$ cat config.mk
export PLATFORM = ihp-sg13g2
export DESIGN_NAME = fetch_sequencer_flat
export DESIGN_NICKNAME = d
export VERILOG_FILES = /design/src/rtl/fetch_sequencer_pkg.sv /design/src/rtl/fetch_sequencer_if.sv /design/src/rtl/fetch_sequencer.sv /design/src/flat_wrapper.sv
export SDC_FILE = /design/constraint.sdc
export NUM_CORES = 1
export LEC_CHECK = 0
export BUFFER_PORTS_ARGS = -buffer_cell sg13g2_buf_2
export CAP_MARGIN = 20
export CORE_AREA = 35 35 195 198
export CTS_CLUSTER_DIAMETER = 60
export DETAILED_ROUTE_END_ITERATION = 6
export DIE_AREA = 0 0 230 233
export GPL_TIMING_DRIVEN = 0
export PLACE_DENSITY_LB_ADDON = 0.25
export SYNTH_ARGS = -nofsm -noshare
export SYNTH_HDL_FRONTEND = slang
export SYNTH_SLANG_ARGS = --single-unit
$ cat constraint.sdc
create_clock -name CLK -period 2.1 [get_ports CLK]
set_input_delay 0.42 -clock CLK [delete_from_list [all_inputs] [get_ports CLK]]
set_output_delay 0.42 -clock CLK [all_outputs]
set_load 0.01 [all_outputs]
$ cat src/rtl/fetch_sequencer_pkg.sv
// Shared types for the instruction-fetch sequencer: word type, fetch FSM
// states and the sequential-fetch address step.
package fetch_sequencer_pkg;

    localparam int WORD_W = 32;

    typedef logic [WORD_W-1:0] word_t;

    typedef enum logic [1:0] {
        RUN    = 2'd0,
        SQUASH = 2'd1,
        HALTED = 2'd2
    } fetch_state_t;

    // Next sequential fetch address; wraps at the top of the address space
    // and never disturbs the two low (byte-offset) bits.
    function automatic word_t pc_increment(input word_t pc);
        return pc + word_t'(4);
    endfunction

endpackage

$ cat src/rtl/fetch_sequencer_if.sv
// Fetch-control bundle between the fetch sequencer, the icache, the hazard
// unit and the IF/ID latch. The fs side is the sequencer, tb drives it.
interface fetch_sequencer_if;
    import fetch_sequencer_pkg::*;

    // Inputs to the sequencer
    logic         ihit;
    logic         stall_hazard;
    logic         mem_busy;
    logic         redirect;
    word_t        redirect_pc;
    logic         halt;

    // Outputs from the sequencer
    word_t        imemaddr;
    logic         imemREN;
    word_t        pcp4;
    logic         ifid_en;
    logic         ifid_flush;
    word_t        fetch_count;
    word_t        bubble_count;
    fetch_state_t state;

    modport fs (
        input  ihit, stall_hazard, mem_busy, redirect, redirect_pc, halt,
        output imemaddr, imemREN, pcp4, ifid_en, ifid_flush,
               fetch_count, bubble_count, state
    );

    modport tb (
        output ihit, stall_hazard, mem_busy, redirect, redirect_pc, halt,
        input  imemaddr, imemREN, pcp4, ifid_en, ifid_flush,
               fetch_count, bubble_count, state
    );

endinterface

$ cat src/rtl/fetch_sequencer.sv
// Instruction-fetch sequencer: owns the PC, drives the icache read request
// and generates the IF/ID load/flush controls. A redirect that lands during
// an icache miss is parked in redirect_q until the stale fill returns.
module fetch_sequencer
    import fetch_sequencer_pkg::*;
#(
    parameter word_t PC_INIT = 32'h0000_0000
) (
    input logic            CLK,
    input logic            nRST,
    fetch_sequencer_if.fs  fif
);

    fetch_state_t state, next_state;
    word_t        pc, next_pc;
    word_t        redirect_q, next_redirect_q;
    word_t        fetch_count, bubble_count;
    logic         ifid_en, ifid_flush, imem_ren;

    // Next-state, next-PC and same-cycle IF/ID / icache controls.
    always_comb begin
        // NOTE: every signal gets a default before the case so no path
        // leaves one unassigned, which would infer a latch.
        next_state      = state;
        next_pc         = pc;
        next_redirect_q = redirect_q;
        ifid_en         = 1'b0;
        ifid_flush      = 1'b0;
        imem_ren        = 1'b1;

        unique case (state)
            RUN: begin
                // A busy MEM stage freezes the pipe; redirect and halt come
                // from frozen stages and are still asserted afterwards.
                if (!fif.mem_busy) begin
                    if (fif.redirect) begin
                        ifid_flush = 1'b1;
                        if (fif.ihit) begin
                            next_pc = fif.redirect_pc;
                        end else begin
                            // Miss in flight on the old PC: wait it out.
                            next_redirect_q = fif.redirect_pc;
                            next_state      = SQUASH;
                        end
                    end else if (fif.halt) begin
                        ifid_flush = 1'b1;
                        next_state = HALTED;
                    end else if (fif.stall_hazard) begin
                        // Hold PC and IF/ID for the load-use bubble.
                        next_pc = pc;
                    end else if (fif.ihit) begin
                        ifid_en = 1'b1;
                        next_pc = pc_increment(pc);
                    end else begin
                        ifid_flush = 1'b1;
                    end
                end
            end

            SQUASH: begin
                if (!fif.mem_busy) begin
                    // The returning instruction is wrong-path: always flush.
                    ifid_flush = 1'b1;
                    if (fif.ihit) begin
                        // A redirect arriving with the fill is the newest target.
                        next_pc    = fif.redirect ? fif.redirect_pc : redirect_q;
                        next_state = RUN;
                    end else if (fif.redirect) begin
                        next_redirect_q = fif.redirect_pc;
                    end
                end
            end

            HALTED: begin
                imem_ren   = 1'b0;
                ifid_flush = 1'b1;
            end

            default: begin
                next_state = RUN;
            end
        endcase
    end

    // PC, FSM state, parked redirect target and performance counters.
    always_ff @(posedge CLK or negedge nRST) begin
        if (!nRST) begin
            state        <= RUN;
            pc           <= PC_INIT;
            redirect_q   <= '0;
            fetch_count  <= '0;
            bubble_count <= '0;
        end else begin
            // NOTE: non-blocking assignments so every register samples the
            // pre-edge values regardless of statement order.
            state        <= next_state;
            pc           <= next_pc;
            redirect_q   <= next_redirect_q;
            fetch_count  <= fetch_count + word_t'(ifid_en);
            bubble_count <= bubble_count + word_t'(ifid_flush);
        end
    end

    // In SQUASH the PC is held, so the fetch address is always the PC.
    assign fif.imemaddr     = pc;
    assign fif.imemREN      = imem_ren;
    assign fif.pcp4         = pc_increment(pc);
    assign fif.ifid_en      = ifid_en;
    assign fif.ifid_flush   = ifid_flush;
    assign fif.fetch_count  = fetch_count;
    assign fif.bubble_count = bubble_count;
    assign fif.state        = state;

endmodule

$ cat src/flat_wrapper.sv
// flat-port wrapper written by rule: the top's interface ports become plain ports
module fetch_sequencer_flat import fetch_sequencer_pkg::*;
#(
    parameter word_t PC_INIT = 32'h0000_0000
)
  (CLK, nRST, fif_ihit, fif_stall_hazard, fif_mem_busy, fif_redirect, fif_redirect_pc, fif_halt, fif_imemaddr, fif_imemREN, fif_pcp4, fif_ifid_en, fif_ifid_flush, fif_fetch_count, fif_bubble_count, fif_state);
  fetch_sequencer_if fif_i ();
  input logic CLK;
  input logic nRST;
  input wire logic [$bits(fif_i.ihit)-1:0] fif_ihit;
  input wire logic [$bits(fif_i.stall_hazard)-1:0] fif_stall_hazard;
  input wire logic [$bits(fif_i.mem_busy)-1:0] fif_mem_busy;
  input wire logic [$bits(fif_i.redirect)-1:0] fif_redirect;
  input wire logic [$bits(fif_i.redirect_pc)-1:0] fif_redirect_pc;
  input wire logic [$bits(fif_i.halt)-1:0] fif_halt;
  output wire logic [$bits(fif_i.imemaddr)-1:0] fif_imemaddr;
  output wire logic [$bits(fif_i.imemREN)-1:0] fif_imemREN;
  output wire logic [$bits(fif_i.pcp4)-1:0] fif_pcp4;
  output wire logic [$bits(fif_i.ifid_en)-1:0] fif_ifid_en;
  output wire logic [$bits(fif_i.ifid_flush)-1:0] fif_ifid_flush;
  output wire logic [$bits(fif_i.fetch_count)-1:0] fif_fetch_count;
  output wire logic [$bits(fif_i.bubble_count)-1:0] fif_bubble_count;
  output wire logic [$bits(fif_i.state)-1:0] fif_state;
  assign fif_i.ihit = fif_ihit;
  assign fif_i.stall_hazard = fif_stall_hazard;
  assign fif_i.mem_busy = fif_mem_busy;
  assign fif_i.redirect = fif_redirect;
  assign fif_i.redirect_pc = fif_redirect_pc;
  assign fif_i.halt = fif_halt;
  assign fif_imemaddr = fif_i.imemaddr;
  assign fif_imemREN = fif_i.imemREN;
  assign fif_pcp4 = fif_i.pcp4;
  assign fif_ifid_en = fif_i.ifid_en;
  assign fif_ifid_flush = fif_i.ifid_flush;
  assign fif_fetch_count = fif_i.fetch_count;
  assign fif_bubble_count = fif_i.bubble_count;
  assign fif_state = fif_i.state;
  fetch_sequencer #(.PC_INIT(PC_INIT)) u_core (.CLK(CLK), .nRST(nRST), .fif(fif_i));
endmodule
$ cat ihp-sg13g2_excerpts/config.mk
# Some lines of ihp-sg13g2/config.mk
# A value set with ?= is a default, which the design's own settings replace.
export DONT_USE_CELLS += \
sg13g2_lgcp_1 \
sg13g2_sighold \
sg13g2_slgcp_1 \
sg13g2_dfrbp_2
export IO_PLACER_V ?= Metal2
export IO_PLACER_H ?= Metal3
export MIN_ROUTING_LAYER    ?= Metal2
export MAX_ROUTING_LAYER    ?= Metal5
$ cat ihp-sg13g2_excerpts/tech.lef
# Some lines of ihp-sg13g2/lef/sg13g2_tech.lef
LAYER Metal1
  TYPE ROUTING ;
  DIRECTION HORIZONTAL ;
  PITCH 0.42 ;
  WIDTH 0.16 ;
END Metal1
LAYER Metal2
  TYPE ROUTING ;
  DIRECTION VERTICAL ;
  PITCH 0.48 ;
  WIDTH 0.20 ;
END Metal2
LAYER Metal3
  TYPE ROUTING ;
  DIRECTION HORIZONTAL ;
  PITCH 0.42 ;
  WIDTH 0.20 ;
END Metal3
LAYER Metal4
  TYPE ROUTING ;
  DIRECTION VERTICAL ;
  PITCH 0.48 ;
  WIDTH 0.20 ;
END Metal4
LAYER Metal5
  TYPE ROUTING ;
  DIRECTION HORIZONTAL ;
  PITCH 0.42 ;
  WIDTH 0.20 ;
END Metal5
# Some lines of ihp-sg13g2/lef/sg13g2_stdcell.lef
SITE CoreSite
  CLASS CORE ;
  SIZE 0.48 BY 3.78 ;
END CoreSite
$ cat ihp-sg13g2_excerpts/setRC.tcl
# Some lines of ihp-sg13g2/setRC.tcl
# kohm/um and pF/um, for estimates until the routed wires are extracted.
set_layer_rc -layer Metal2 -resistance 2.53519E-03 -capacitance 1.69121E-04
set_layer_rc -layer Metal3 -resistance 1.54329E-03 -capacitance 1.82832E-04
set_layer_rc -layer Metal4 -resistance 6.31424E-04 -capacitance 1.66454E-04
set_layer_rc -layer Metal5 -resistance 6.84051E-04 -capacitance 8.57431E-05
set_wire_rc -signal -resistance 2.07259E-03 -capacitance 1.73072E-04
set_wire_rc -clock -resistance 2.48603E-03 -capacitance 1.44812E-04
$ cat ihp-sg13g2_excerpts/cells.lib
/* Excerpt of the cell library that the flow read, with its values unchanged. Cells: for some kinds
   of gate, the type with the most total area after synthesis of the first run. Some cells of the
   worst setup path after layout of the first run are included. Delay tables are given for some arcs
   of that path. Everything else is left out. */
/* ihp-sg13g2/lib/sg13g2_stdcell_typ_1p20V_25C.lib */
library (sg13g2_stdcell_typ_1p20V_25C) {
  delay_model : table_lookup;
  capacitive_load_unit (1,pf);
  leakage_power_unit : "1pW";
  time_unit : "1ns";
  voltage_unit : "1V";
  nom_temperature : 25;
  nom_voltage : 1.2;
  operating_conditions (sg13g2_stdcell_typ_1p20V_25C) {
    process : 1;
    temperature : 25;
    voltage : 1.2;
  }
  lu_table_template (TIMING_DELAY_7x7ds1) {
    variable_1 : input_net_transition;
    variable_2 : total_output_net_capacitance;
  }
  cell (sg13g2_buf_2) {
    area : 9.072;
    pin (X) {
      direction : "output";
      function : "A";
      timing () {
        related_pin : "A";
        timing_sense : positive_unate;
        timing_type : combinational;
        cell_rise (TIMING_DELAY_7x7ds1) {
          index_1 ("0.0186, 0.0966, 0.174, 0.3294, 0.6408, 1.263, 2.5074");
          index_2 ("0.001, 0.0468, 0.078, 0.1296, 0.216, 0.36, 0.6");
          values ( \
            "0.0560683, 0.126202, 0.169967, 0.241918, 0.362315, 0.562233, 0.895548", \
            "0.0935084, 0.164723, 0.20844, 0.280341, 0.400506, 0.601202, 0.934418", \
            "0.117733, 0.190429, 0.234213, 0.306203, 0.42641, 0.626761, 0.960431", \
            "0.152792, 0.229717, 0.272788, 0.344359, 0.46425, 0.664215, 0.997503", \
            "0.200937, 0.287749, 0.330368, 0.401223, 0.520785, 0.719891, 1.05289", \
            "0.26609, 0.368462, 0.411913, 0.48229, 0.601108, 0.800279, 1.13212", \
            "0.354724, 0.48041, 0.528316, 0.600564, 0.719995, 0.917843, 1.24889" \
          );
        }
      }
    }
    pin (A) {
      direction : "input";
      capacitance : 0.00261926;
    }
  }
  cell (sg13g2_dfrbpq_1) {
    area : 48.9888;
    cell_leakage_power : 510.516;
    pin (Q) {
      direction : "output";
      function : "IQ";
    }
    pin (CLK) {
      direction : "input";
      capacitance : 0.00276968;
    }
    pin (D) {
      direction : "input";
      capacitance : 0.00141962;
    }
    pin (RESET_B) {
      direction : "input";
      capacitance : 0.00508666;
    }
    ff (IQ,IQN) {
      clear : "RESET_B'";
      clocked_on : "CLK";
      next_state : "D";
    }
  }
  cell (sg13g2_mux2_1) {
    area : 18.144;
    cell_leakage_power : 246.339;
    pin (X) {
      direction : "output";
      function : "(!S*A0)+(S*A1)";
    }
    pin (A0) {
      direction : "input";
      capacitance : 0.00278055;
    }
    pin (A1) {
      direction : "input";
      capacitance : 0.00288461;
    }
    pin (S) {
      direction : "input";
      capacitance : 0.00505031;
    }
  }
  cell (sg13g2_nor4_2) {
    area : 21.7728;
    pin (Y) {
      direction : "output";
      function : "!(A+B+C+D)";
      timing () {
        related_pin : "B";
        timing_sense : negative_unate;
        timing_type : combinational;
        cell_rise (TIMING_DELAY_7x7ds1) {
          index_1 ("0.0186, 0.0966, 0.174, 0.3294, 0.6408, 1.263, 2.5074");
          index_2 ("0.001, 0.0468, 0.078, 0.1296, 0.216, 0.36, 0.6");
          values ( \
            "0.106402, 0.381209, 0.565723, 0.870422, 1.38039, 2.23012, 3.64633", \
            "0.131772, 0.407908, 0.592791, 0.898184, 1.40872, 2.25888, 3.6756", \
            "0.148284, 0.429142, 0.614416, 0.91995, 1.43094, 2.28123, 3.69725", \
            "0.171035, 0.469407, 0.655678, 0.961455, 1.47611, 2.32276, 3.73989", \
            "0.198486, 0.541047, 0.735455, 1.04524, 1.55715, 2.40812, 3.82583", \
            "0.229612, 0.652975, 0.869757, 1.19948, 1.724, 2.5772, 3.99471", \
            "0.283305, 0.82364, 1.08197, 1.45514, 2.02385, 2.90841, 4.33699" \
          );
        }
      }
    }
    pin (A) {
      direction : "input";
      capacitance : 0.00575888;
    }
    pin (B) {
      direction : "input";
      capacitance : 0.00571716;
    }
    pin (C) {
      direction : "input";
      capacitance : 0.00567206;
    }
    pin (D) {
      direction : "input";
      capacitance : 0.00553397;
    }
  }
  cell (sg13g2_o21ai_1) {
    area : 9.072;
    cell_leakage_power : 126.64;
    pin (Y) {
      direction : "output";
      function : "!((A1+A2)*B1)";
    }
    pin (A1) {
      direction : "input";
      capacitance : 0.00337155;
    }
    pin (A2) {
      direction : "input";
      capacitance : 0.0033406;
    }
    pin (B1) {
      direction : "input";
      capacitance : 0.00320963;
    }
  }
  cell (sg13g2_xnor2_1) {
    area : 14.5152;
    cell_leakage_power : 194.767;
    pin (Y) {
      direction : "output";
      function : "!(A^B)";
    }
    pin (A) {
      direction : "input";
      capacitance : 0.00562179;
    }
    pin (B) {
      direction : "input";
      capacitance : 0.00508831;
    }
  }
}
# --- After elaboration in Yosys (flattened, before gate mapping) ---
# Index checks and enable logic that the tools add are counted.
totals:
  wordCells: 65
  latchBits: 0
  ff_bits: 130
  mem_count: 0
  input_bits: 39
  mem_bits_rw: 0
  output_inout_bits: 133
  mem_bits_ro: 0
op_classes:
  mux: 37
  bitwise_logic: 1
  eq_ne: 14
  magnitude_cmp: 0
  multipliers: 0
  div: 0
  shift: 0
  reduce_logical: 5
  add_sub_neg: 3
ops:
  columns: ["operator", "n"]
  rows:
  - ["2-to-1 mux 32 bit", 14]
  - ["one-hot mux 32 bit (2 select lines)", 2]
  - ["adder 32 x 1 -> 32 bit", 2]
  - ["adder 32 x 3 -> 32 bit (second input constant)", 1]
  - ["inequality test 3 bit (second input constant)", 5]
  - ["2-to-1 mux 1 bit", 13]
  - ["2-to-1 mux 2 bit", 6]
  - ["inequality test 2 bit (second input constant)", 6]
  - ["AND reduction 6 bit", 2]
  - ["AND reduction 8 bit", 1]
  - ["one-hot mux 2 bit (3 select lines)", 1]
  - ["inequality test 4 bit (second input constant)", 1]
  - ["one-hot mux 1 bit (3 select lines)", 1]
  - ["equality test 2 x 1 -> 1 bit (second input constant)", 1]
  - ["equality test 2 bit (second input constant)", 1]
  - ["logical NOT 2 bit", 1]
  - ["nonzero test 2 bit", 1]
  - ["NOT 1 bit", 1]

# --- Logic depth before layout (Yosys ltp) ---
# Gate-level depths: netlist of the first run.
depth:
  depth_word: 7
  mapped_depth: 10
  depth_no_buf: 6

# --- Worst setup path after synthesis of the first run ---
# No wires, ideal clock.
synth_path:
  path_kind: "register to output"
  from: "register u_core.pc[8], in the netlist u_core.fif.imemaddr[8]"
  to: "output port fif_pcp4[25]"
  required_ns: 1.680
  stages_incl_launch_ff: 8
  slack_ns: 0.455
  t_arrival_ns: 1.225
  path_buffers: 3
  cell_sequence: "dfrbpq_1 buf_1 nand4_1 buf_1 or3_1 buf_2 nor4_1 xnor2_1"
synth_between:
  elab_chain_len: 1
synth_lines:
  columns: ["item", "line_no", "rtl"]
  rows:
  - ["start, declared", "fetch_sequencer.sv:15", "word_t pc, next_pc;"]
  - ["start signal, assigned", "fetch_sequencer.sv:97", "pc <= next_pc;"]
  - ["adder 32 x 3 -> 32 bit", "fetch_sequencer_pkg.sv:18", "return pc + word_t'(4);"]
  - ["end, declared", "flat_wrapper.sv:18", "output wire logic [$bits(fif_i.pcp4)-1:0] fif_pcp4;"]
# No other way between the ends.

# --- Final worst setup path of the first run ---
layout_path:
  from: "register u_core.pc[14], in the netlist u_core.fif.imemaddr[14]"
  to: "output port fif_pcp4[25]"
# Same word-level chain as after synthesis.

# --- The excerpt's cells in the synthesized netlist of the first run ---
synth_cells_by_type:
  columns: ["lib_cell", "n", "total_area_um2"]
  rows:
  - ["dfrbpq_1", 130, 6368.5]
  - ["xnor2_1", 73, 1059.6]
  - ["o21ai_1", 58, 526.2]
  - ["mux2_1", 27, 489.9]
  - ["nor4_2", 5, 108.9]
  - ["buf_2", 9, 81.6]
  - ["types not in the excerpt (27)", 418, 3887.1]
  - ["all cells", 720, 12521.9]

# --- Slew, load and delay along the final worst setup path of the first run ---
# Loads are pin plus wire capacitance. Wire resistance can move a delay away from a plain table lookup.
layout_path_start:
  path_kind: "register to output"
  launch_clock_arrival_ns: 0.3632
layout_arcs:
  columns: ["lib_cell", "pins", "edge_in_out", "input_wire_delay_ns", "input_slew_ns", "load_pF", "arc_delay_ns", "t_out_ns"]
  rows:
  - ["dfrbpq_1", "CLK -> Q", "rise -> rise", 0.0000, 0.0232, 0.0149, 0.1991, 0.5623]
  - ["buf_8", "A -> X", "rise -> rise", 0.0001, 0.0690, 0.0395, 0.0952, 0.6577]
  - ["nand4_1", "A -> Y", "rise -> fall", 0.0006, 0.0339, 0.0095, 0.1310, 0.7893]
  - ["buf_1", "A -> X", "fall -> fall", 0.0001, 0.1380, 0.0048, 0.1059, 0.8952]
  - ["or4_1", "C -> X", "fall -> fall", 0.0001, 0.0286, 0.0226, 0.2529, 1.1482]
  - ["buf_2", "A -> X", "fall -> fall", 0.0005, 0.1077, 0.0189, 0.1253, 1.2740]
  - ["nor4_2", "B -> Y", "fall -> rise", 0.0001, 0.0428, 0.0152, 0.1996, 1.4738]
  - ["xnor2_1", "B -> Y", "rise -> rise", 0.0001, 0.1860, 0.0036, 0.1321, 1.6060]
  - ["buf_2", "A -> X", "rise -> rise", 0.0000, 0.0863, 0.0239, 0.1237, 1.7298]
layout_capture:
  t_arrival_ns: 1.7305
  required_ns: 1.6800
  slack_ns: -0.0505

==> results of run 1 <==
[layout by cell type, fill, tap and decap left out]
cell	instances
or4_1	3
xor2_1	20
nand2_1	59
nor4_1	8
nor3_1	15
a22oi_1	30
nand2b_1	5
mux2_1	27
buf_8	40
o21ai_1	58
nor4_2	8
and4_1	9
or2_1	3
buf_4	1
and3_2	2
and3_1	9
or3_1	8
buf_16	17
inv_4	1
dfrbpq_1	120
nand4_1	28
a21oi_1	10
and2_1	5
nand3_1	29
buf_1	125
dfrbpq_2	10
a21o_1	11
nor2b_1	7
nor2_1	49
a221oi_1	9
nor2_2	3
buf_2	190
nor3_2	4
nand3b_1	1
inv_1	43
or2_2	1
xnor2_1	73
[kinds of logic after synthesis]
logic type / count (synthesis)
XOR/XNOR: 93
flip-flops: 130
buffers and inverters: 96
multiplexers: 27
AO/OA/AOI/OAI: 118
AND/OR/NAND/NOR: 256
[final timing paths]
kind / depth (start not counted) / to / slack, ns
setup / recovery: 8 / fif_pcp4[25] / -0.05
hold / removal: 3 / u_core.redirect_q[18] / 0.24
setup reg to reg: 9 / u_core.fif.bubble_count[30] / 0.23
hold reg to reg: 1 / u_core.fif.fetch_count[31] / 0.28
max in group asynchronous: 4 / u_core.fif.imemaddr[25] / 1.04
min in group asynchronous: 2 / u_core.fif.bubble_count[6] / 0.41
[metal layers]
| layer | vias to the layer above | global-route usage [%] |
|---|---|---|
| Metal1 | 3242 | - |
| Metal4 | 3 | 0 |
| Metal3 | 162 | 14.20 |
| Metal2 | 3001 | 18.92 |
| Metal5 | - | 0 |
[sequential cells by signal, summed over array words and instances (netlist names)]
register and cells:
u_core.fif.bubble_count 32, u_core.fif.fetch_count 32, u_core.fif.imemaddr 32, u_core.redirect_q 32
u_core.fif.state 2
[repair_timing]
item,CTS,global route
setup buffers,27,27
endpoints found under the setup margin,21,21
pin swaps,13,15
gates resized for setup,21,21
gates cloned,0,0
hold endpoints to repair,0,0
[area by class of cell]
cell class / count / share of cell area [%]
plain buffers: 48 / 2.604
clock buffers: 49 / 9.109
clock inverters: 2 / 0.06593
inverters: 42 / 1.417
multi-input cells: 494 / 33.44
flip-flops and latches: 130 / 38.68
repair buffers: 276 / 14.69
[where the power goes]
part	switching [W]	internal [W]	total (W)
sequential	0.000365	0.00421	0.00457
combinational	0.00118	0.000967	0.00215
clock	0.000914	0.00226	0.00317
[stage by stage]
stage	worst slack, ns	hold slack (ns)	instances	area, µm²	utilization, %
floorplan	0.4548	0.2626	720	12520	-
global placement	-0.2264	0.2694	891	14070	55.46
detailed placement	-0.2067	0.2748	943	14450	56.95
CTS	-0.04232	0.2259	1017	16270	64.10
global route	-0.1492	0.2282	1041	16510	65.07
finish	-0.05054	0.2386	1041	16510	65.07
[worst max-delay path, cell delays in order (launching register included)]
cell	delay (ns)
dfrbpq_1	0.20
buf_8	0.10
nand4_1	0.13
buf_1	0.11
or4_1	0.25
buf_2	0.13
nor4_2	0.20
xnor2_1	0.13
buf_2	0.12
==> impl_metrics.csv, run 1 <==
group,metric,value,unit
sta,post-route-min-period,2.151,ns
sta,worst_pin_slew,0.3915,ns
worst_hold_path,holdCritPathClass,"in -> reg",
global_routing,antenna_found_initial,0,
floorplanning,start_util,49.35,%
sta,fmax,465.0,MHz
setup_path,required,1.68,ns
layout,area_growth_syn_to_layout,31.86,%
layout,seq_area,6387,µm²
sta,grt_setup_unrepaired,"yes",
drt,postRouteAntennaNets,0,
synthesis,yosysTopAreaCellShare,50.86,%
drt,routedWlPerCell,32.64,µm
synthesis,synth-compound-area-share,9.685,%
synthesis,netlist_area,12520,µm²
synthesis,yosysMostFrequentCell,"dfrbpq_1",
drt,routed_wl,33980,µm
worst_hold_path,hp-start,"fif_redirect_pc[18]",
job,max_cap_viol_count,0,
clock_tree,cts_root_buf,"buf_8",
synthesis,synth_area_leaders,"dfrbpq_1, xnor2_1, o21ai_1",
clock_tree,cts_buffers,49,
setup_path,crit_fanout,7,
synthesis,yosys.area_share.xor_xnor,10.78,%
synthesis,netlist_top_cells_count,"dfrbpq_1, xnor2_1, nand2_1",
floorplanning,core,25380,µm²
synthesis,synth_nets,759,
placement,place_hpwl,26400,µm
status,violations,"max-fanout violations, negative setup slack",
synthesis,muxShareOfSynthArea,3.912,%
layout,antenna_cells,0,
synthesis,yosys_most_used_dff,"dfrbpq_1",
placement,port_buffers,171,
sta,fin_ws,-0.05054,ns
drt,via_per_inst,6.156,
synthesis,synth.largest_area_cell,"dfrbpq_1",
placement,place_congestion,0.5770,
drt,firstDrtPassIters,4,
clock_tree,cts_tree,"done",
clock_tree,path_clk_slew,0.03,ns
layout,layout-drive-gt1-share,26.61,%
sta,max-slew-margin-rel,84.39,%
layout,nets,1080,
floorplanning,fp.dieW,230,µm
drt,metal2_length,16710,µm
global_routing,grtUsageTotal,8.182,%
power_and_ir_drop,p_leak,675.7,nW
clock_tree,cts.sinks,130,
global_routing,grt_pass1_wl,48980,µm
synthesis,synth-simple-area-share,19.13,%
drt,via_count,6408,
setup_path,startpoint,"u_core.fif.imemaddr[14]",
synthesis,syn_avg_cell_area,17.39,µm²
sta,post-route-period-util,102.4,%
floorplanning,taps,0,
floorplanning,row_count,42,
synthesis,synth_comb_area_leader,"simple AND/OR/NAND/NOR gates",
setup_path,arrival,1.73,ns
layout,fillers,1258,
clock_tree,holdBufCountCts,0,
sta,hold_viol_final,0,
floorplanning,dieHeight,233,µm
sta,fin_tns_setup,-0.1078,ns
drt,drc,0,
status,status,"finished with violations",
setup_path,r2r_start,"u_core.fif.state[1]",
drt,highest_layer,"Metal5",
sta,clock_skew,0.004155,ns
setup_path,end_kind,"primary output",
synthesis,ys_ff_latch,130,
setup_path,startpoint_type,"flip-flop",
global_routing,grt_overflow,0,
drt,metal3_length,16080,µm
power_and_ir_drop,p_total,0.009892,W
clock_tree,worstSkewPairLatency,0.37,ns
synthesis,synth.distinct_cells,33,
setup_path,path_class,"reg -> out",
clock_tree,htree_levels,5,
power_and_ir_drop,ir_drop,0.006491,V
drt,route.metal4.wl,1183,µm
sta,final-max-slew-violation-count,0,
layout,multi_input_area,5521,µm²
floorplanning,die_area,53590,µm²
floorplanning,io_pins,172,
global_routing,grt_start_max_net_pins,17,
synthesis,synth_cells,720,
drt,first_iter_violations,340,
synthesis,synth-seq-area-share,50.86,%
power_and_ir_drop,power.density,599.0,nW/µm²
sta,setup_viol_count_final,4,
global_routing,grt_pass1_vias,6521,
synthesis,ys_warn_count,1,
sta,drv_fanout,1,
clock_tree,cts_buffer_depth,3,
Power figures use the tool's default switching activity.
==> run 2, diff against run 1 <==
Clock period 2.1 ns to 2.2 ns, I/O delays scaled along.
==> run 2 against run 1 <==
The flow finishes with violations (max-fanout violations). First-iteration DRC count fell by 6.2%. Clock skew rose by 0.0019 ns. Worst setup slack improved by 0.094 ns. Power fell by 4.7%. Clock-buffer cell count did not move. Via count fell by 1.5%. Clock power fell by 4%. Sequential share of layout area rose by 0.36 points. Sequential power fell by 5.3%. Critical path depth fell by 1. Wire length fell by 0.99%. Largest power group unchanged. Highest routed layer is now Metal4.
==> impl_metrics.csv, run 2 (synthesis gave the netlist of run 1 again) <==
group,metric,value,unit
power_and_ir_drop,ir_drop,0.006422,V
setup_path,end_kind,"primary output",
global_routing,grt_pass1_vias,6477,
clock_tree,worstSkewPairLatency,0.37,ns
power_and_ir_drop,p_total,0.009424,W
sta,post-route-min-period,2.156,ns
setup_path,critical-path-top-delay-family,"simple AND/OR/NAND/NOR gates",
power_and_ir_drop,power.switching,0.002337,W
power_and_ir_drop,pwr-share-seq,46.0,%
floorplanning,io_pins,172,
drt,via_per_inst,6.149,
drt,routed_wl,33650,µm
global_routing,grt_pass1_wl,48570,µm
layout,layout-drive-gt1-share,25.73,%
power_and_ir_drop,power.density,577.2,nW/µm²
drt,routedWlPerCell,32.79,µm
floorplanning,core,25380,µm²
floorplanning,dieHeight,233,µm
placement,place_congestion,0.5770,
placement,place_hpwl,26400,µm
setup_path,path_cells,"buf_8 -> nand4_1 -> or4_1 -> buf_1 -> nor4_2 -> xnor2_1 -> buf_2",
setup_path,slowest_stage,"or4_1",
clock_tree,path_clk_slew,0.03,ns
placement,post-place-ws,-0.1267,ns
sta,fin_ws,0.04382,ns
layout,area_growth_syn_to_layout,30.37,%
layout,nets,1065,
sta,drv_fanout,1,
worst_hold_path,holdCritPathClass,"in -> reg",
global_routing,grtUsageTotal,8.122,%
sta,post-route-period-util,98.01,%
drt,drc,0,
clock_tree,cts.sinks,130,
power_and_ir_drop,p_leak,684.5,nW
job,max_cap_viol_count,0,
sta,setup_viol_count_final,0,
clock_tree,htree_levels,5,
placement,port_buffers,171,
floorplanning,fp.dieW,230,µm
sta,max-slew-margin-rel,84.55,%
status,status,"finished with violations",
global_routing,grt_overflow,0,
sta,hold_viol_final,0,
setup_path,arrival,1.72,ns
power_and_ir_drop,switching_share,24.80,%
clock_tree,cts_buffer_depth,3,
global_routing,grt_start_max_net_pins,17,
clock_tree,cts_tree,"done",
clock_tree,holdBufCountCts,0,
power_and_ir_drop,pwr-share-comb,21.9,%
drt,route.metal4.wl,741,µm
drt,metal3_length,15980,µm
layout,layout_commonest_cell,"buf_2",
setup_path,slowest_delay,0.22,ns
status,violations,"max-fanout violations",
sta,clock_skew,0.006070,ns
sta,final-max-slew-violation-count,0,
drt,firstDrtPassIters,5,
sta,fmax,463.8,MHz
setup_path,crit_fanout,8,
drt,first_iter_violations,319,
setup_path,path_buf_inv,3,
sta,worst_pin_slew,0.3875,ns
setup_path,startpoint_type,"flip-flop",
drt,via_count,6309,
layout,antenna_cells,0,
power_and_ir_drop,pwr-share-clk,32.1,%
clock_tree,cts_root_buf,"buf_8",
setup_path,path_class,"reg -> out",
global_routing,antenna_found_initial,0,
floorplanning,row_count,42,
sta,grt_setup_unrepaired,"yes",
power_and_ir_drop,p_int,0.007086,W
layout,layout_common_cells,"buf_2, dfrbpq_1, buf_1",
setup_path,required,1.76,ns
clock_tree,cts_buffers,49,
drt,metal2_length,16920,µm
drt,postRouteAntennaNets,0,
floorplanning,start_util,49.35,%
layout,fillers,1270,
floorplanning,taps,0,
floorplanning,die_area,53590,µm²
run 2: cell types whose count changed in the layout (fill, tap and decap cells not counted), moves of 3 or more:
cell / delta
buf_1: -13
dfrbpq_1: +7
dfrbpq_2: -7
nor3_1: +3
nor3_2: -3
run 2: worst register-to-register path, stage delays in order, from the launching register on:
cell and delay [ns]:
dfrbpq_1 0.18, buf_2 0.08, buf_1 0.15, nand2b_1 0.10
buf_1 0.10, buf_1 0.23, nand2_1 0.09, buf_1 0.19
buf_1 0.17, buf_1 0.19, nor4_1 0.16, a221oi_1 0.08
o21ai_1 0.12
run 2: stage by stage:
step           hold WS [ns]  setup TNS (ns)  std cells  util [%]  area, µm²
5_1_grt              0.2472         -0.3580       1026     64.34      16330
2_1_floorplan        0.2626               0        720         -      12520
3_3_place_gp         0.2694          -12.03        891     55.46      14070
6_report             0.2598               0       1026     64.34      16330
4_1_cts              0.2459        -0.01277       1011     63.76      16180
3_5_place_dp         0.2748         -0.1390        943     56.95      14450
run 2: what timing repair did:
item                       4_1_cts  5_1_grt
setup buffers                   19       16
hold endpoints to repair         0        0
setup endpoints to repair       19       17
gates resized for setup         12       10
pin swaps                       11       10
cloned                           0        0
run 2: power groups by stage:
stage	combinational, W	clock [W]	sequential, W
6_report	0.00207	0.00303	0.00433
5_1_grt	0.00227	0.00316	0.00438
4_1_cts	0.00204	0.00304	0.00433
3_5_place_dp	0.00203	0	0.00433
3_3_place_gp	0.00197	0	0.00433
2_1_floorplan	0.00103	0	0.00433
run 2: routing by layer:
metal | vias up | GRT usage [%] | share of wire [%]
Metal5 | - | 0 | 0
Metal4 | 0 | 0 | 2.2
Metal3 | 142 | 14.19 | 48
Metal2 | 2955 | 18.67 | 50
Metal1 | 3212 | - | -
run 2: area by class of cell:
cell class,count,area (µm²),share of cell area [%]
sequential,130,6374,39.04
multi-input combinational,494,5496,33.66
timing repair buffer,257,2246,13.76
clock buffer,49,1504,9.213
buffer,52,460.9,2.823
inverter,42,234.1,1.434
clock inverter,2,10.89,0.06668
run 2: worst paths after layout:
path / cells after the start / end / slack [ns] / startpoint
setup reg to reg: 12 / u_core.fif.imemaddr[10] / 0.22 / u_core.fif.state[1]
hold / removal: 3 / u_core.redirect_q[18] / 0.26 / fif_redirect_pc[18]
max in group asynchronous: 4 / u_core.fif.imemaddr[25] / 1.10 / nRST
min in group asynchronous: 2 / u_core.fif.bubble_count[6] / 0.43 / nRST
hold reg to reg: 1 / u_core.fif.fetch_count[31] / 0.28 / u_core.fif.fetch_count[31]
setup / recovery: 7 / fif_pcp4[26] / 0.04 / u_core.fif.imemaddr[14]
==> run 3, diff against run 2 <==
Settings changed: CTS_CLUSTER_DIAMETER 60 to 150, SETUP_SLACK_MARGIN set to 0.4.
==> run 3 against run 2 <==
Maximum frequency decreased by 3.9%. Clock power about the same. Flip-flop and latch count unchanged. Clock skew decreased by 0.0020 ns. Combinational power increased by 7%. Utilization increased by 2.9 points. Largest cell class unchanged. Hold slack got worse by 0.00061 ns. Via count increased by 4.5%. First-iteration DRC count increased by 7.8%. The run ends with max-fanout violations, negative setup slack unresolved.
==> impl_metrics.csv, run 3 (synthesis gave the netlist of run 1 again) <==
group,metric,value,unit
status,status,"finished with violations",
status,violations,"max-fanout violations, negative setup slack",
clock_tree,cts.sinks,130,
power_and_ir_drop,ir_drop,0.007174,V
drt,routedWlPerCell,31.92,µm
clock_tree,worstSkewPairLatency,0.36,ns
clock_tree,cts_tree,"done",
power_and_ir_drop,p_leak,654.7,nW
layout,layout-drive-gt1-share,27.00,%
sta,drv_fanout,1,
sta,clock_skew,0.004086,ns
global_routing,grt_overflow,0,
placement,place_congestion,0.5770,
worst_hold_path,min_to,"u_core.redirect_q[18]",
sta,post-route-min-period,2.245,ns
power_and_ir_drop,switching_share,24.80,%
layout,layout_commonest_cell,"buf_2",
worst_hold_path,holdCritPathClass,"in -> reg",
clock_tree,cts_root_buf,"buf_8",
setup_path,slowest_stage,"dfrbpq_2",
power_and_ir_drop,p_int,0.007200,W
sta,fin_tns_setup,-0.05588,ns
global_routing,grt_pass1_vias,6640,
drt,firstDrtPassIters,4,
power_and_ir_drop,pwr-share-clk,31.6,%
layout,area_growth_syn_to_layout,36.31,%
setup_path,slowest_delay,0.19,ns
sta,hold_viol_final,0,
job,max_cap_viol_count,0,
setup_path,required,1.76,ns
power_and_ir_drop,pwr-share-seq,45.2,%
setup_path,path_cells,"buf_8 -> buf_16 -> nand4_1 -> buf_2 -> or3_1 -> buf_2 -> buf_8 -> buf_4 -> nor3_2 -> xnor2_1 -> buf_2",
clock_tree,holdBufCountCts,0,
global_routing,antenna_found_initial,0,
setup_path,path_class,"reg -> out",
floorplanning,io_pins,172,
layout,fillers,1201,
setup_path,r2r_cells,23,
floorplanning,taps,0,
global_routing,grt_start_max_net_pins,17,
sta,post-route-period-util,102.0,%
floorplanning,fp.dieW,230,µm
drt,routed_wl,34630,µm
sta,fin_ws,-0.04450,ns
floorplanning,die_area,53590,µm²
layout,nets,1124,
setup_path,r2r_start,"u_core.fif.imemaddr[2]",
sta,worst_pin_slew,0.2963,ns
sta,max-slew-margin-rel,88.18,%
placement,place_hpwl,26400,µm
clock_tree,cts_buffers,49,
sta,setup_viol_count_final,2,
placement,port_buffers,171,
floorplanning,core,25380,µm²
layout,layout_common_cells,"buf_2, buf_1, dfrbpq_1",
sta,grt_setup_unrepaired,"yes",
power_and_ir_drop,pwr-share-comb,23.1,%
setup_path,crit_fanout,5,
clock_tree,htree_levels,5,
setup_path,crit_path_frequent_cell,"buf_2",
drt,first_iter_violations,344,
sta,hold_ws,0.2592,ns
setup_path,arrival,1.80,ns
worst_hold_path,hold_depth,3,
clock_tree,path_clk_slew,0.03,ns
floorplanning,row_count,42,
layout,antenna_cells,0,
global_routing,grt_pass1_wl,49780,µm
setup_path,r2r_setup_slack,0.01,ns
drt,drc,0,
floorplanning,start_util,49.35,%
drt,via_count,6595,
drt,via_per_inst,6.078,
floorplanning,dieHeight,233,µm
global_routing,grtUsageTotal,8.298,%
sta,final-max-slew-violation-count,0,
power_and_ir_drop,power.density,561.0,nW/µm²
power_and_ir_drop,power.switching,0.002375,W
setup_path,r2r-end,"u_core.fif.imemaddr[25]",
drt,postRouteAntennaNets,0,
worst_hold_path,hp-start,"fif_redirect_pc[18]",
setup_path,end_kind,"primary output",
sta,fmax,445.5,MHz
clock_tree,cts_buffer_depth,3,
setup_path,startpoint_type,"flip-flop",
-- run 3: cell type report --
class,instances,area (µm²),area share [%]
buffer,54,562.5,3.295
sequential,130,6376,37.35
timing repair buffer,314,2840,16.63
multi-input combinational,494,5543,32.47
clock inverter,2,10.89,0.06378
inverter,42,234.1,1.371
clock buffer,49,1504,8.812
-- run 3: power groups by stage --
| stage | Sequential [W] | Combinational [W] | Clock [W] |
|---|---|---|---|
| after floorplan | 0.00433 | 0.00103 | 0 |
| after global placement | 0.00433 | 0.00197 | 0 |
| after detailed placement | 0.00433 | 0.00203 | 0 |
| after CTS | 0.00432 | 0.00215 | 0.00304 |
| after global routing | 0.00438 | 0.00243 | 0.00316 |
| final | 0.00433 | 0.00222 | 0.00303 |
-- run 3: layer usage --
| metal | part of all wire (%) | wire, µm | track usage, % | up-vias |
|---|---|---|---|---|
| Metal2 | 49 | 17040 | 19.22 | 3038 |
| Metal5 | 0.026 | 9 | 0 | - |
| Metal4 | 3.9 | 1345 | 0.06382 | 2 |
| Metal1 | - | - | - | 3331 |
| Metal3 | 47 | 16240 | 14.33 | 224 |
-- run 3: metrics by stage --
step                instances  instance area, µm²  worst slack [ns]  power, W  utilization [%]
floorplan                 720               12520            0.5348  0.005353                -
global placement          891               14070           -0.1464  0.006306            55.46
detailed placement        943               14450           -0.1267  0.006367            56.95
CTS                      1045               16610         -0.005459  0.009505            65.44
global route             1085               17070           -0.1310  0.009965            67.27
finish                   1085               17070          -0.04450  0.009575            67.27
-- run 3: worst max-delay path: cells and delay by family (launching register included) --
| kind | cells | cell delay [ns] |
|---|---|---|
| xor gates and xnor gates | 1 | 0.16 |
| buffers and inverters | 7 | 0.67 |
| and+or+nand+nor | 3 | 0.42 |
| DFF | 1 | 0.19 |
-- run 3: how the worst max path moves through the flow --
stage,endpoint,slack [ns],start,cells after the start
after floorplan,fif_pcp4[25],0.53,u_core.fif.imemaddr[8],7
after detailed placement,fif_pcp4[22],-0.13,u_core.fif.imemaddr[2],10
after global routing,fif_pcp4[23],-0.13,u_core.fif.imemaddr[2],11
final,fif_pcp4[23],-0.04,u_core.fif.imemaddr[2],11
after CTS,fif_pcp4[22],-0.005,u_core.fif.imemaddr[2],10
after global placement,u_core.fif.fetch_count[12],-0.15,nRST,1
-- run 3: repair_timing --
| item | in CTS | in global routing |
|---|---|---|
| pin swaps | 25 | 28 |
| setup buffers | 51 | 40 |
| setup endpoints to repair | 55 | 42 |
| gates resized for setup | 39 | 29 |
